--- src/rtl/keccak_round_sequencer.sv ---
// Keccak round sequencer: walks the five permutation step modules
// (theta, rho, pi, chi, iota) through NUM_ROUNDS rounds for every file
// index in FILE_FIRST..FILE_LAST, using a start-hold / wait-for-finish
// handshake per step, with a per-step timeout that aborts the run.
module keccak_round_sequencer #(
    parameter int NUM_STEPS  = 5,
    parameter int NUM_ROUNDS = 24,
    parameter int FILE_FIRST = 1,
    parameter int FILE_LAST  = 2,
    parameter int START_HOLD = 3,
    parameter int TIMEOUT    = 4096
) (
    input  logic                 clk,
    input  logic                 rst,
    input  logic                 start,
    input  logic [NUM_STEPS-1:0] step_finish,
    output logic [NUM_STEPS-1:0] step_start,
    output logic [9:0]           file_index,
    output logic [4:0]           round_index,
    output logic                 busy,
    output logic                 finish,
    output logic                 error
);

    localparam int STEP_W = (NUM_STEPS > 1) ? $clog2(NUM_STEPS) : 1;
    localparam int HOLD_W = $clog2(START_HOLD + 1);
    localparam int TO_W   = $clog2(TIMEOUT + 1);

    localparam logic [STEP_W-1:0] STEP_LAST  = STEP_W'(NUM_STEPS - 1);
    localparam logic [4:0]        ROUND_LAST = 5'(NUM_ROUNDS - 1);
    localparam logic [9:0]        FILE_INIT  = 10'(FILE_FIRST);
    localparam logic [9:0]        FILE_END   = 10'(FILE_LAST);
    localparam logic [HOLD_W-1:0] HOLD_LAST  = HOLD_W'(START_HOLD - 1);
    localparam logic [TO_W-1:0]   TO_LAST    = TO_W'(TIMEOUT - 1);

    typedef enum logic [2:0] {
        IDLE,
        LAUNCH,
        WAIT,
        ADVANCE,
        DONE
    } state_t;

    state_t              state;
    logic [STEP_W-1:0]   step;
    logic [HOLD_W-1:0]   hold_cnt;
    logic [TO_W-1:0]     wait_cnt;

    // One-hot select for the step module being launched.
    function automatic logic [NUM_STEPS-1:0] onehot(input logic [STEP_W-1:0] idx);
        return NUM_STEPS'(1) << idx;
    endfunction

    // Sequencer FSM with every output registered.
    // NOTE: all state and outputs use non-blocking assignments so every
    // right-hand side reads the pre-edge value, independent of statement order.
    always_ff @(posedge clk or posedge rst) begin
        if (rst) begin
            state       <= IDLE;
            step        <= '0;
            hold_cnt    <= '0;
            wait_cnt    <= '0;
            step_start  <= '0;
            file_index  <= FILE_INIT;
            round_index <= '0;
            busy        <= 1'b0;
            finish      <= 1'b0;
            error       <= 1'b0;
        end else begin
            case (state)
                IDLE: begin
                    finish <= 1'b0;
                    if (start) begin
                        file_index  <= FILE_INIT;
                        round_index <= '0;
                        step        <= '0;
                        hold_cnt    <= '0;
                        error       <= 1'b0;
                        busy        <= 1'b1;
                        step_start  <= onehot('0);
                        state       <= LAUNCH;
                    end
                end

                // step_finish is deliberately not looked at here, so a
                // finish left over from the previous launch cannot be taken.
                LAUNCH: begin
                    if (hold_cnt == HOLD_LAST) begin
                        hold_cnt   <= '0;
                        wait_cnt   <= '0;
                        step_start <= '0;
                        state      <= WAIT;
                    end else begin
                        hold_cnt <= hold_cnt + 1'b1;
                    end
                end

                WAIT: begin
                    if (step_finish[step]) begin
                        wait_cnt <= '0;
                        state    <= ADVANCE;
                    end else if (wait_cnt == TO_LAST) begin
                        wait_cnt <= '0;
                        error    <= 1'b1;
                        finish   <= 1'b1;
                        state    <= DONE;
                    end else begin
                        wait_cnt <= wait_cnt + 1'b1;
                    end
                end

                ADVANCE: begin
                    if (step != STEP_LAST) begin
                        step       <= step + 1'b1;
                        step_start <= onehot(step + 1'b1);
                        state      <= LAUNCH;
                    end else begin
                        step <= '0;
                        if (round_index != ROUND_LAST) begin
                            round_index <= round_index + 1'b1;
                            step_start  <= onehot('0);
                            state       <= LAUNCH;
                        end else begin
                            round_index <= '0;
                            if (file_index < FILE_END) begin
                                file_index <= file_index + 1'b1;
                                step_start <= onehot('0);
                                state      <= LAUNCH;
                            end else begin
                                finish <= 1'b1;
                                state  <= DONE;
                            end
                        end
                    end
                end

                DONE: begin
                    finish <= 1'b0;
                    busy   <= 1'b0;
                    state  <= IDLE;
                end

                default: state <= IDLE;
            endcase
        end
    end

endmodule

--- config.mk ---
export PLATFORM = asap7
export DESIGN_NAME = keccak_round_sequencer
export DESIGN_NICKNAME = d
export VERILOG_FILES = /design/src/rtl/keccak_round_sequencer.sv
export SDC_FILE = /design/constraint.sdc
export NUM_CORES = 1
export LEC_CHECK = 0
export ABC_AREA = 0
export BUFFER_PORTS_ARGS = -buffer_cell BUFx2_ASAP7_75t_R
export CAP_MARGIN = 25
export CORE_ASPECT_RATIO = 1.5
export CORE_MARGIN = 1.2
export CORE_UTILIZATION = 58
export CORNER = WC
export DETAILED_ROUTE_END_ITERATION = 10
export PLACE_DENSITY = 0.81
export SYNTH_ARGS = -nofsm -noshare
export SYNTH_HDL_FRONTEND = slang
export SYNTH_SLANG_ARGS = --single-unit
--- constraint.sdc ---
# times in ps, capacitances in fF
create_clock -name clk -period 630 [get_ports clk]
set_input_delay 126 -clock clk [delete_from_list [all_inputs] [get_ports clk]]
set_output_delay 126 -clock clk [all_outputs]
set_load 0.5 [all_outputs]
-- Word level (Yosys, flattened, before mapping)
Cells that the tools add are included.
- equal/unequal tests: 18
- magnitude comparators: 2
- shift-type cells: 1
- muxes and demuxes: 45
- add/sub/neg operators: 5
- reductions and logical operators: 19
- operator list (operator ; number):
    two-way mux 10 bit ; 4
    two-way mux 5 bit ; 8
    two-way mux 13 bit ; 3
    two-way mux 3 bit ; 9
    case mux 13 bit (2 select lines) ; 1
    case mux 10 bit (2 select lines) ; 1
    inequality test 2 bit, second input constant ; 8
    case mux 5 bit (3 select lines) ; 1
    adder 13 x 1 -> 13 bit, second input constant ; 1
    == test 13 x 12 -> 1 bit, second input constant ; 1
    case mux 3 bit (4 select lines) ; 1
    adder 10 x 1 -> 10 bit, second input constant ; 1
    < comparator 10 x 2 -> 1 bit, second input constant ; 1
    case mux 5 bit (2 select lines) ; 1
    nonzero test 2 bit ; 5
    two-way mux 1 bit ; 8
    AND reduction 2 bit ; 4
    AND reduction 4 bit ; 2
    == test 3 x 2 -> 1 bit, second input constant ; 2
    inequality test 3 bit, second input constant ; 2
    case mux 3 bit (2 select lines) ; 1
    AND reduction 3 bit ; 2
    AND reduction 6 bit ; 1
    nonzero test 3 bit ; 2
    other kinds (18) ; 20
- output and inout port bits: 23
- bits of input ports: 8
- register bits: 44

-- Depth between registers and ports, before layout
Gate-level depths: netlist of run 1.
- depth after elaboration: 5
- depth in mapped cells: 9
- mapped depth without buffers: 6

-- Worst setup path after synthesis of run 1
Ideal clock, no wire load.
- path type: register -> register
- from: register wait_cnt[0]
- to: register wait_cnt[3]
- setup slack: 114.4 ps
- data arrival time: 505.0 ps
- data required time: 619.4 ps
- stages on the path, launching flop included: 9
- path through: DFFASRHQNx1 OR4x2 OR3x1 OR5x2 INVx2 OAI21x1 BUFx6f OA211x2 BUFx6f
- cells in the longest elaborated chain, start to end: 4
- elaborated cells on any way between the ends: 5
- those cells by class: add/sub (1); eq/ne (1); mux (3)
- ends and longest elaborated chain (what ; line ; RTL):
    start: declaration ; 47 ; logic [TO_W-1:0] wait_cnt;
    start signal: assignment ; 108 ; wait_cnt <= wait_cnt + 1'b1;
    adder 13 x 1 -> 13 bit or == test 13 x 12 -> 1 bit (tied branches) ; 108, 102 ;
    two-way mux 13 bit (*) ; 102 ; end else if (wait_cnt == TO_LAST) begin
    two-way mux 13 bit (*) ; 99 ; if (step_finish[step]) begin
    case mux 13 bit (2 select lines) (*) ; 70 ; case (state)
Mark *: on every way between the ends. The rest lies on a longest branch, timed or not.
A chain may end at the register's enable or synchronous reset.

-- Final worst setup path of run 1
- from: register state[0]
- to: register wait_cnt[9]
- cells in the longest elaborated chain, start to end: 3
- elaborated cells on any way between the ends: 6
- those cells by class: eq/ne (3); mux (1); reduce/logical (2)
- ends and longest elaborated chain (what ; line ; RTL):
    start: declaration ; 44 ; state_t state;
    start signal: assignment ; 59 ; state <= IDLE;
    start signal: assignment ; 81 ; state <= LAUNCH;
    start signal: assignment ; 92 ; state <= WAIT;
    == test 3 x 1 -> 1 bit or == test 3 x 2 -> 1 bit (tied branches) ; 70 ;
    inequality test 2 bit (no line) or nonzero test 2 bit (tied branches) ; n/a ;
    AND reduction 2 bit (no line) ; n/a ;
Several ways; a longest one is shown, not always the timed one.

==> results of run 1 <==
[kinds of logic after synthesis]
logic type                count (synthesis)  synth area share, %
AOI/OAI and AO/OA                        54                 17.6
xor gates and xnor gates                  7                 3.26
buffers and inverters                    62                 10.2
DFF                                      44                 48.5
other                                     1                0.127
and+or+nand+nor                          76                 20.3
[worst max-delay path, stage by stage (launching register included)]
cell and delay [ps]:
DFFASRHQNx1 154, INVx1 58, AND4x1 66, OAI21x1 62, OR3x1 78, XOR2x2 57, AND2x2 28
[registers in the layout (all words and copies together), names as in the netlist, 2 cells and up]
name         count
file_index      10
hold_cnt         2
round_index      5
state            3
step             3
step_start       5
wait_cnt        13
[area by class of cell]
class                           instances  area share [%]
Multi-Input combinational cell        137            35.4
Clock buffer                            8            2.37
Tap cell                               68            4.95
Sequential cell                        44            41.7
Timing Repair Buffer                   32            5.83
Inverter                               45            4.99
Tie cell                               44            4.81
[metrics by stage]
stage / power [mW] / setup slack (ps) / cell area, µm² / hold slack, ps / utilization [%]
3_3_place_gp: 0.171 / 120 / 39.1 / 86.2 / 68.6
4_1_cts: 0.212 / 99.1 / 40.0 / 85.4 / 70.2
3_5_place_dp: 0.172 / 113 / 39.1 / 87.1 / 68.6
5_1_grt: 0.220 / 76.0 / 40.0 / 89.9 / 70.2
6_report: 0.211 / 96.4 / 40.0 / 84.8 / 70.2
2_1_floorplan: 0.164 / 114 / 36.3 / 80.3 / -
[power breakdown]
group	switching [mW]	internal, mW	total, mW
combinational	0.0460	0.0454	0.0917
clock	0.0196	0.0210	0.0406
sequential	0.0161	0.0630	0.0792
total	0.0816	0.129	0.211
[path summary, 6_finish.rpt]
kind,from,endpoint,slack [ps],depth (start not counted)
setup / recovery,state[0],wait_cnt[9],96,6
hold / removal,wait_cnt[11],wait_cnt[11],85,1
setup reg to reg,state[0],wait_cnt[9],96,6
hold reg to reg,wait_cnt[11],wait_cnt[11],85,1
max in group asynchronous,rst,file_index[6],390,3
min in group asynchronous,rst,wait_cnt[12],91,2
[metal layers]
layer  GRT usage, %  share of wire, %  vias to the layer above  wire length [µm]
M1                -                 -                      890                 -
M2             13.2                33                     1212               185
M3             16.7                56                      116               309
M4             1.38               5.8                       30                32
M5             2.53               4.9                        0                27
M6                0                 0                        0                 0
M7                0                 0                        -                 0
[layout by cell type (no fill, tap or decap), types with 9 or more instances in the layout]
master       count
DFFASRHQNx1     44
TIEHIx1         44
INVx1           43
BUFx2           37
AND2x2          17
AO21x1          14
AND3x1          12
OR3x1           12
NOR2x1          10
OA21x2           9
==> run_results.csv, run 1 <==
group,metric,value,unit
route,wl_per_cell,1.47,µm
job,cap_viol_max_count,0,
route,via_per_inst,5.95,
global_route,grt_pass1_wl,951,µm
synthesis,synthTopCellsByArea,"DFFASRHQNx1 48%, INVx1 5.6%, AND2x2 4.3%",
clock_network,cts_resized,0,
clock_network,cts_sinks,44,
clock_network,cts_buffers,5,
die,core-area,57.0,µm²
synthesis,syn_avg_cell_area,0.141,µm²
timing,final_max_slew_viol_count,0,
route,vias,2248,
critical_path,end_kind,"register",
timing,hold_viol,0,
timing,worstMarginPinSlew,226,ps
power,p_leak,405,nW
die,die_x,8.69,µm
finish,multiInputGateArea,14.2,µm²
global_route,grt_usage,6.99,%
die,fp.dieArea,103,µm²
critical_path,required,683,ps
clock_network,hold_buffers,0,
synthesis,synthCells,244,
timing,layout_min_cycle_time,534,ps
timing,fin_crit_sh,84.7,%
clock_network,clock-root-buffer,"BUFx2",
timing,slew_headroom,29.3,%
finish,diodes,0,
finish,stdcell_count,378,
die,fp-row-count,34,
synthesis,netlist-cell-type-count,30,
timing,setup_viol,0,
critical_path,start_kind,"register",
place,gp_congestion,0.501,
place,dp.cells,370,
die,die_y,11.8,µm
finish,drive_above_1_share,28.7,%
critical_path,crit_type,"reg2reg",
die,initial_core_util,60.4,%
synthesis,synth_largest_area_cell,"DFFASRHQNx1",
route,wl,554,µm
synthesis,syn_area,34.4,µm²
clock_network,tritoncts,"done",
route,ant_nets,0,
place,detailed_place_hpwl,425,µm
synthesis,synth_ff_type,"DFFASRHQNx1",
route,drt_iter0_markers,39,
run_status,status,"finished clean",
synthesis,synth_seq_area_share,48.5,%
timing,rsz0062_at_grt,"false",
clock_network,clk_path_buf_depth,2,
clock_network,postCtsSetupBuffers,0,
global_route,grt_pass1_vias,2198,
global_route,grt_max_degree,35,
synthesis,ys_async_sr_fraction,100,%
timing,fin_tns_setup,0,ps
clock_network,clock_latency,81,ps
synthesis,ys_top_cells_by_count,"44 x DFFASRHQNx1, 44 x INVx1, 17 x AND2x2, 14 x AO21x1, 13 x BUFx2",
timing,finClkSkew,8.84,ps
clock_network,h-tree-depth,2,
critical_path,crit_fanout,13,
synthesis,synth_warnings,1,
finish,area_growth,16.4,%
global_route,grt_overflow,0,
synthesis,synth-seq-cells,44,
power,p_per_area,5280,nW/µm²
critical_path,arrival,587,ps
place,io_buffers,30,
clock_network,clkTransAtPathRegs,60,ps
finish,seqCellArea,16.7,µm²
hold_path,hold_class,"reg2reg",
power,vdd_drop_max,1350,µV
route,drc_errors,0,
route,first_pass_iters,3,
finish,fillers,314,
synthesis,synth_top_area_share,48.5,%
die,io-pin-count,31,
timing,fmax,1.87,GHz
finish,fin_nets,317,
Power figures use the tool's default switching activity.
==> run 2: changes to the inputs <==
- CORE_UTILIZATION: 58 -> 53
- PLACE_DENSITY: 0.81 -> 0.78
- clock period: 630 -> 450 ps (I/O delays scaled with it)
==> run 2 against run 1 <==
  * The flow now finishes with violations (negative setup slack)
  * Non-clock buffer count grew 38
  * Die area grew 7.1%
  * Wire length grew 8.8%
  * Clock-buffer cell count shrank 3
  * Cell count grew 11%
  * Global-route usage shrank 0.059 points
  * Register-to-register slack lost 120 ps
  * Fmax grew 13%
  * Critical path type unchanged
  * Clock power grew 8.9%
  * First-iteration DRC count grew 18%
==> run_results.csv, run 2 (synthesis gave the netlist of run 1 again) <==
group,metric,value,unit
finish,finalInstanceArea,43.0,µm²
timing,worst_slack,-21.1,ps
power,vdd_drop_max,2140,µV
clock_network,clock-root-buffer,"BUFx2",
job,cap_viol_max_count,0,
clock_network,cts_buffers,5,
finish,largest_reg_flops,13,
die,die_y,12.3,µm
timing,fmax,2.12,GHz
place,gp_congestion,0.517,
power,power.share.clock,14.1,%
finish,diodes,0,
timing,worstMarginPinSlew,187,ps
route,vias,2445,
route,first_pass_iters,3,
finish,drive_above_1_share,36.8,%
power,power_frac_seq,33.0,%
die,io-pin-count,31,
critical_path,crit-reg2reg-launch,"wait_cnt[2]",
route,via_per_inst,5.85,
critical_path,critPathTopFamily,"simple AND/OR/NAND/NOR gates",
place,place_ws,-22.6,ps
timing,hold_viol,0,
place,dp.cells,400,
clock_network,clk_path_buf_depth,2,
timing,layout_min_cycle_time,471,ps
critical_path,required,509,ps
route,drt_iter0_markers,46,
finish,fin_nets,355,
critical_path,r2r_end,"wait_cnt[9]",
critical_path,start_kind,"register",
power,p_total,0.314,mW
critical_path,worstPathCellList,"OR4x2 > OR3x1 > OR3x1 > OR3x1 > XOR2x2 > AND2x2",
timing,rsz0062_at_grt,"true",
clock_network,clkTransAtPathRegs,73,ps
route,wl_per_cell,1.44,µm
power,p_leak,461,nW
finish,seqCellArea,16.7,µm²
place,detailed_place_hpwl,464,µm
place,placed_cell_area,41.3,µm²
run_status,status,"complete, but fails checks",
die,core-area,61.7,µm²
critical_path,crit_fanout,4,
clock_network,clock_latency,87,ps
power,p_switching,0.126,mW
finish,top_register,"wait_cnt",
global_route,grt_usage,6.93,%
critical_path,rr_worst_depth,6,
critical_path,critPathMaxStageDelay,107,ps
critical_path,crit_buf_inv,0,
timing,whs,35.1,ps
timing,slew_headroom,41.6,%
route,wl_m3,343,µm
finish,multiInputGateArea,14.3,µm²
global_route,grt_max_degree,29,
power,p_int,0.188,mW
route,wl_m4,37,µm
timing,setup_viol,13,
critical_path,rrSetupSlack,-21,ps
power,comb_power_share,53.0,%
finish,area_growth,25.0,%
die,fp.dieArea,110,µm²
run_status,violations,"negative setup slack",
critical_path,cp_slowest_cell,"DFFASRHQNx1",
die,fp-row-count,35,
die,initial_core_util,55.7,%
finish,layout_common_cells,"69 x BUFx2, 44 x DFFASRHQNx1, 44 x TIEHIx1",
route,ant_nets,0,
critical_path,crit_type,"reg2reg",
finish,stdcell_count,418,
clock_network,cts_sinks,44,
power,swShare,40.2,%
route,drc_errors,0,
route,drt-m2-wl,195,µm
place,io_buffers,30,
global_route,grt_pass1_wl,999,µm
critical_path,arrival,530,ps
hold_path,hold_class,"in2async",
critical_path,crit_top_cell,"OR3x1",
power,p_per_area,7310,nW/µm²
timing,final_max_slew_viol_count,0,
finish,reg_top3,"wait_cnt (13), file_index (10)",
timing,finClkSkew,11.9,ps
die,die_x,8.98,µm
finish,layout_commonest_cell,"BUFx2",
clock_network,h-tree-depth,2,
global_route,grt_overflow,0,
finish,fillers,345,
critical_path,end_kind,"register",
timing,fin_crit_sh,105,%
global_route,grt_pass1_vias,2333,
route,wl,603,µm
clock_network,tritoncts,"done",
[run 2: changes by cell type in the layout (fill, tap and decap cells not counted), moves of 2 or more]
cell / before / now
BUFx2: 37 / 69
BUFx3: 0 / 3
BUFx6f: 0 / 3
AND2x2: 17 / 15
AND2x4: 0 / 2
BUFx10: 2 / 0
[run 2: timing repair]
action,CTS,global route
pin swaps,2,10
setup endpoints to repair,10,15
setup buffers,4,6
gates resized for setup,0,4
hold buffers,0,0
[run 2: through the flow]
step                utilization (%)  setup TNS, ps
floorplan                         -           -366
global placement               66.8          -79.4
detailed placement             66.8           -143
CTS                            68.6          -78.2
global route                   69.6           -266
finish                         69.6           -117
[run 2: power by group through the flow]
stage	registers (mW)	logic, mW	clock network (mW)
floorplan	0.103	0.126	0
global placement	0.106	0.147	0
detailed placement	0.106	0.148	0
CTS	0.104	0.156	0.0443
global route	0.105	0.175	0.0472
finish	0.104	0.167	0.0442
[run 2: layout make-up]
type,count,area share [%]
flip-flops and latches,44,38.8
multi-input cells,137,33.4
repair buffers,70,12.5
well taps,70,4.75
tie cells,44,4.48
inverters,45,4.65
clock buffers,5,0.848
clock inverters,3,0.644
[run 2: worst max path at each step]
stage,from,to,slack [ps],depth (start not counted)
2_1_floorplan,wait_cnt[0],wait_cnt[3],-62,8
3_3_place_gp,wait_cnt[3],wait_cnt[1],-15,6
3_5_place_dp,wait_cnt[1],wait_cnt[5],-23,6
4_1_cts,wait_cnt[1],finish,-15,6
5_1_grt,wait_cnt[2],wait_cnt[9],-31,6
6_report,wait_cnt[2],wait_cnt[9],-21,6
[run 2: per-layer routing]
metal,part of all wire [%],vias to the layer above,GRT usage (%)
M6,0,0,0
M7,0,-,0
M3,57,110,16.1
M1,-,966,-
M4,6.1,27,1.67
M2,32,1342,13.1
M5,4.3,0,2.47
==> run 3: changes to the inputs <==
- RECOVER_POWER: unset -> 100
==> run 3 against run 2 <==
  * The flow finishes with violations (max-slew violations, negative setup slack)
  * Clock skew shrank 0.19 ps
  * First-iteration DRC count shrank 6.5%
  * Sequential power is essentially flat
  * Critical path depth is the same
  * Final area shrank 0.20%
  * Wire length is the same
  * Clock power is essentially flat
  * Critical path type unchanged
==> run_results.csv, run 3 (synthesis gave the netlist of run 1 again) <==
group,metric,value,unit
timing,fin_crit_sh,105,%
clock_network,clock_latency,87,ps
timing,worstMarginPinSlew,358,ps
timing,rsz0062_at_grt,"true",
critical_path,critPathTopFamily,"simple AND/OR/NAND/NOR gates",
place,detailed_place_hpwl,464,µm
run_status,status,"complete, but fails checks",
critical_path,required,509,ps
place,io_buffers,30,
clock_network,cts_buffers,5,
power,power_frac_seq,33.0,%
clock_network,clkTransAtPathRegs,65,ps
critical_path,crit_fanout,4,
timing,whs,76.5,ps
timing,setup_viol,13,
die,io-pin-count,31,
route,first_pass_iters,3,
critical_path,crit_type,"reg2reg",
timing,final_max_slew_viol_count,29,
finish,drive_above_1_share,36.5,%
power,swShare,40.2,%
route,wl,603,µm
die,fp-row-count,35,
finish,diodes,0,
critical_path,worstPathCellList,"OR4x2 > OR3x1 > OR3x1 > OR3x1 > XOR2x2 > AND2x2",
timing,layout_min_cycle_time,471,ps
finish,reg_top3,"wait_cnt (13), file_index (10)",
hold_path,hold_class,"in2reg",
run_status,violations,"max-slew violations, negative setup slack",
finish,stdcell_count,418,
critical_path,critPathMaxStageDelay,107,ps
place,gp_congestion,0.517,
job,cap_viol_max_count,0,
route,drc_errors,0,
critical_path,end_kind,"register",
global_route,grt_pass1_wl,999,µm
timing,slew_headroom,-11.8,%
critical_path,crit_buf_inv,0,
die,fp.dieArea,110,µm²
global_route,grt_max_degree,29,
die,die_y,12.3,µm
power,p_leak,459,nW
die,core-area,61.7,µm²
global_route,grt_usage,6.93,%
clock_network,h-tree-depth,2,
timing,fmax,2.12,GHz
power,p_per_area,7320,nW/µm²
critical_path,crit_top_cell,"OR3x1",
clock_network,tritoncts,"done",
power,p_int,0.188,mW
clock_network,cts_sinks,44,
route,via_per_inst,5.89,
finish,fin_util,69.5,%
power,power.share.clock,14.1,%
die,die_x,8.98,µm
route,vias,2464,
critical_path,arrival,530,ps
timing,hold_viol,0,
timing,fin_tns_setup,-121,ps
global_route,grt_overflow,0,
critical_path,start_kind,"register",
power,p_switching,0.126,mW
route,drt_iter0_markers,43,
clock_network,clock-root-buffer,"BUFx2",
timing,finClkSkew,11.7,ps
route,wl_per_cell,1.44,µm
finish,area_growth,24.7,%
clock_network,clk_path_buf_depth,2,
power,vdd_drop_max,2140,µV
global_route,grt_pass1_vias,2333,
finish,top_register,"wait_cnt",
timing,worst_slack,-21.3,ps
finish,layout_common_cells,"70 x BUFx2, 44 x INVx1, 44 x DFFASRHQNx1, 44 x TIEHIx1, 15 x AND2x2",
power,comb_power_share,52.9,%
finish,largest_reg_flops,13,
critical_path,cp_slowest_cell,"DFFASRHQNx1",
place,dp.cells,400,
finish,layout_commonest_cell,"BUFx2",
clock_network,hold_buffers,0,
route,ant_nets,0,
finish,fin_nets,355,
die,initial_core_util,55.7,%
==> run 3: cell types whose count changed in the layout (fill, tap and decap cells not counted) <==
cell,change
INVx2,-1
BUFx6f,-1
BUFx2,+1
INVx1,+1
==> run 3: path summary, 6_finish.rpt <==
check	start	to	slack, ps	cells past startpoint
max in group asynchronous	rst	hold_cnt[1]	160	3
min in group asynchronous	rst	file_index[8]	85	2
worst min register to register	wait_cnt[12]	wait_cnt[12]	83	1
worst max-delay path	wait_cnt[2]	wait_cnt[9]	-21	6
worst min-delay path	start	hold_cnt[0]	76	4
worst max register to register	wait_cnt[2]	wait_cnt[9]	-21	6
==> run 3: area by class of cell <==
type / count / area [µm²]
Fill cell: 347 / 18.8
Clock buffer: 5 / 0.365
Inverter: 45 / 1.98
Clock inverter: 3 / 0.277
Tap cell: 70 / 2.04
Tie cell: 44 / 1.92
Sequential cell: 44 / 16.7
Multi-Input combinational cell: 137 / 14.3
Timing Repair Buffer: 70 / 5.29
==> run 3: repair_timing <==
action | in CTS | in global routing
hold endpoints to repair | 0 | 0
setup endpoints to repair | 10 | 15
pin swaps | 2 | 10
resized for setup | 0 | 4
gates cloned | 0 | 0
setup buffers | 4 | 6
==> run 3: tightest hold or removal path, stage by stage <==
cell and delay, ps:
BUFx2 23, OA211x2 40, NOR2x1 14, AO21x1 27
==> run 3: routing by layer <==
metal	vias up	wire (µm)	share of wire [%]	GRT usage, %
M1	966	-	-	-
M2	1348	194	32	13.1
M3	123	344	57	16.1
M4	27	38	6.3	1.67
M5	0	26	4.3	2.47
M6	0	0	0	0
M7	-	0	0	0
==> run 3: power by group through the flow <==
stage	logic (mW)	registers, mW	clock network [mW]
3_5_place_dp	0.148	0.106	0
5_1_grt	0.175	0.105	0.0472
6_report	0.166	0.104	0.0442
3_3_place_gp	0.147	0.106	0
2_1_floorplan	0.126	0.103	0
4_1_cts	0.156	0.104	0.0443
==> run 3: through the flow <==
step	power, mW	area (µm²)	setup WS, ps
after floorplan	0.229	36.3	-61.6
after global placement	0.253	41.3	-15.4
after detailed placement	0.255	41.3	-22.6
after CTS	0.305	42.4	-14.5
after global routing	0.327	42.9	-30.8
final	0.314	42.9	-21.3
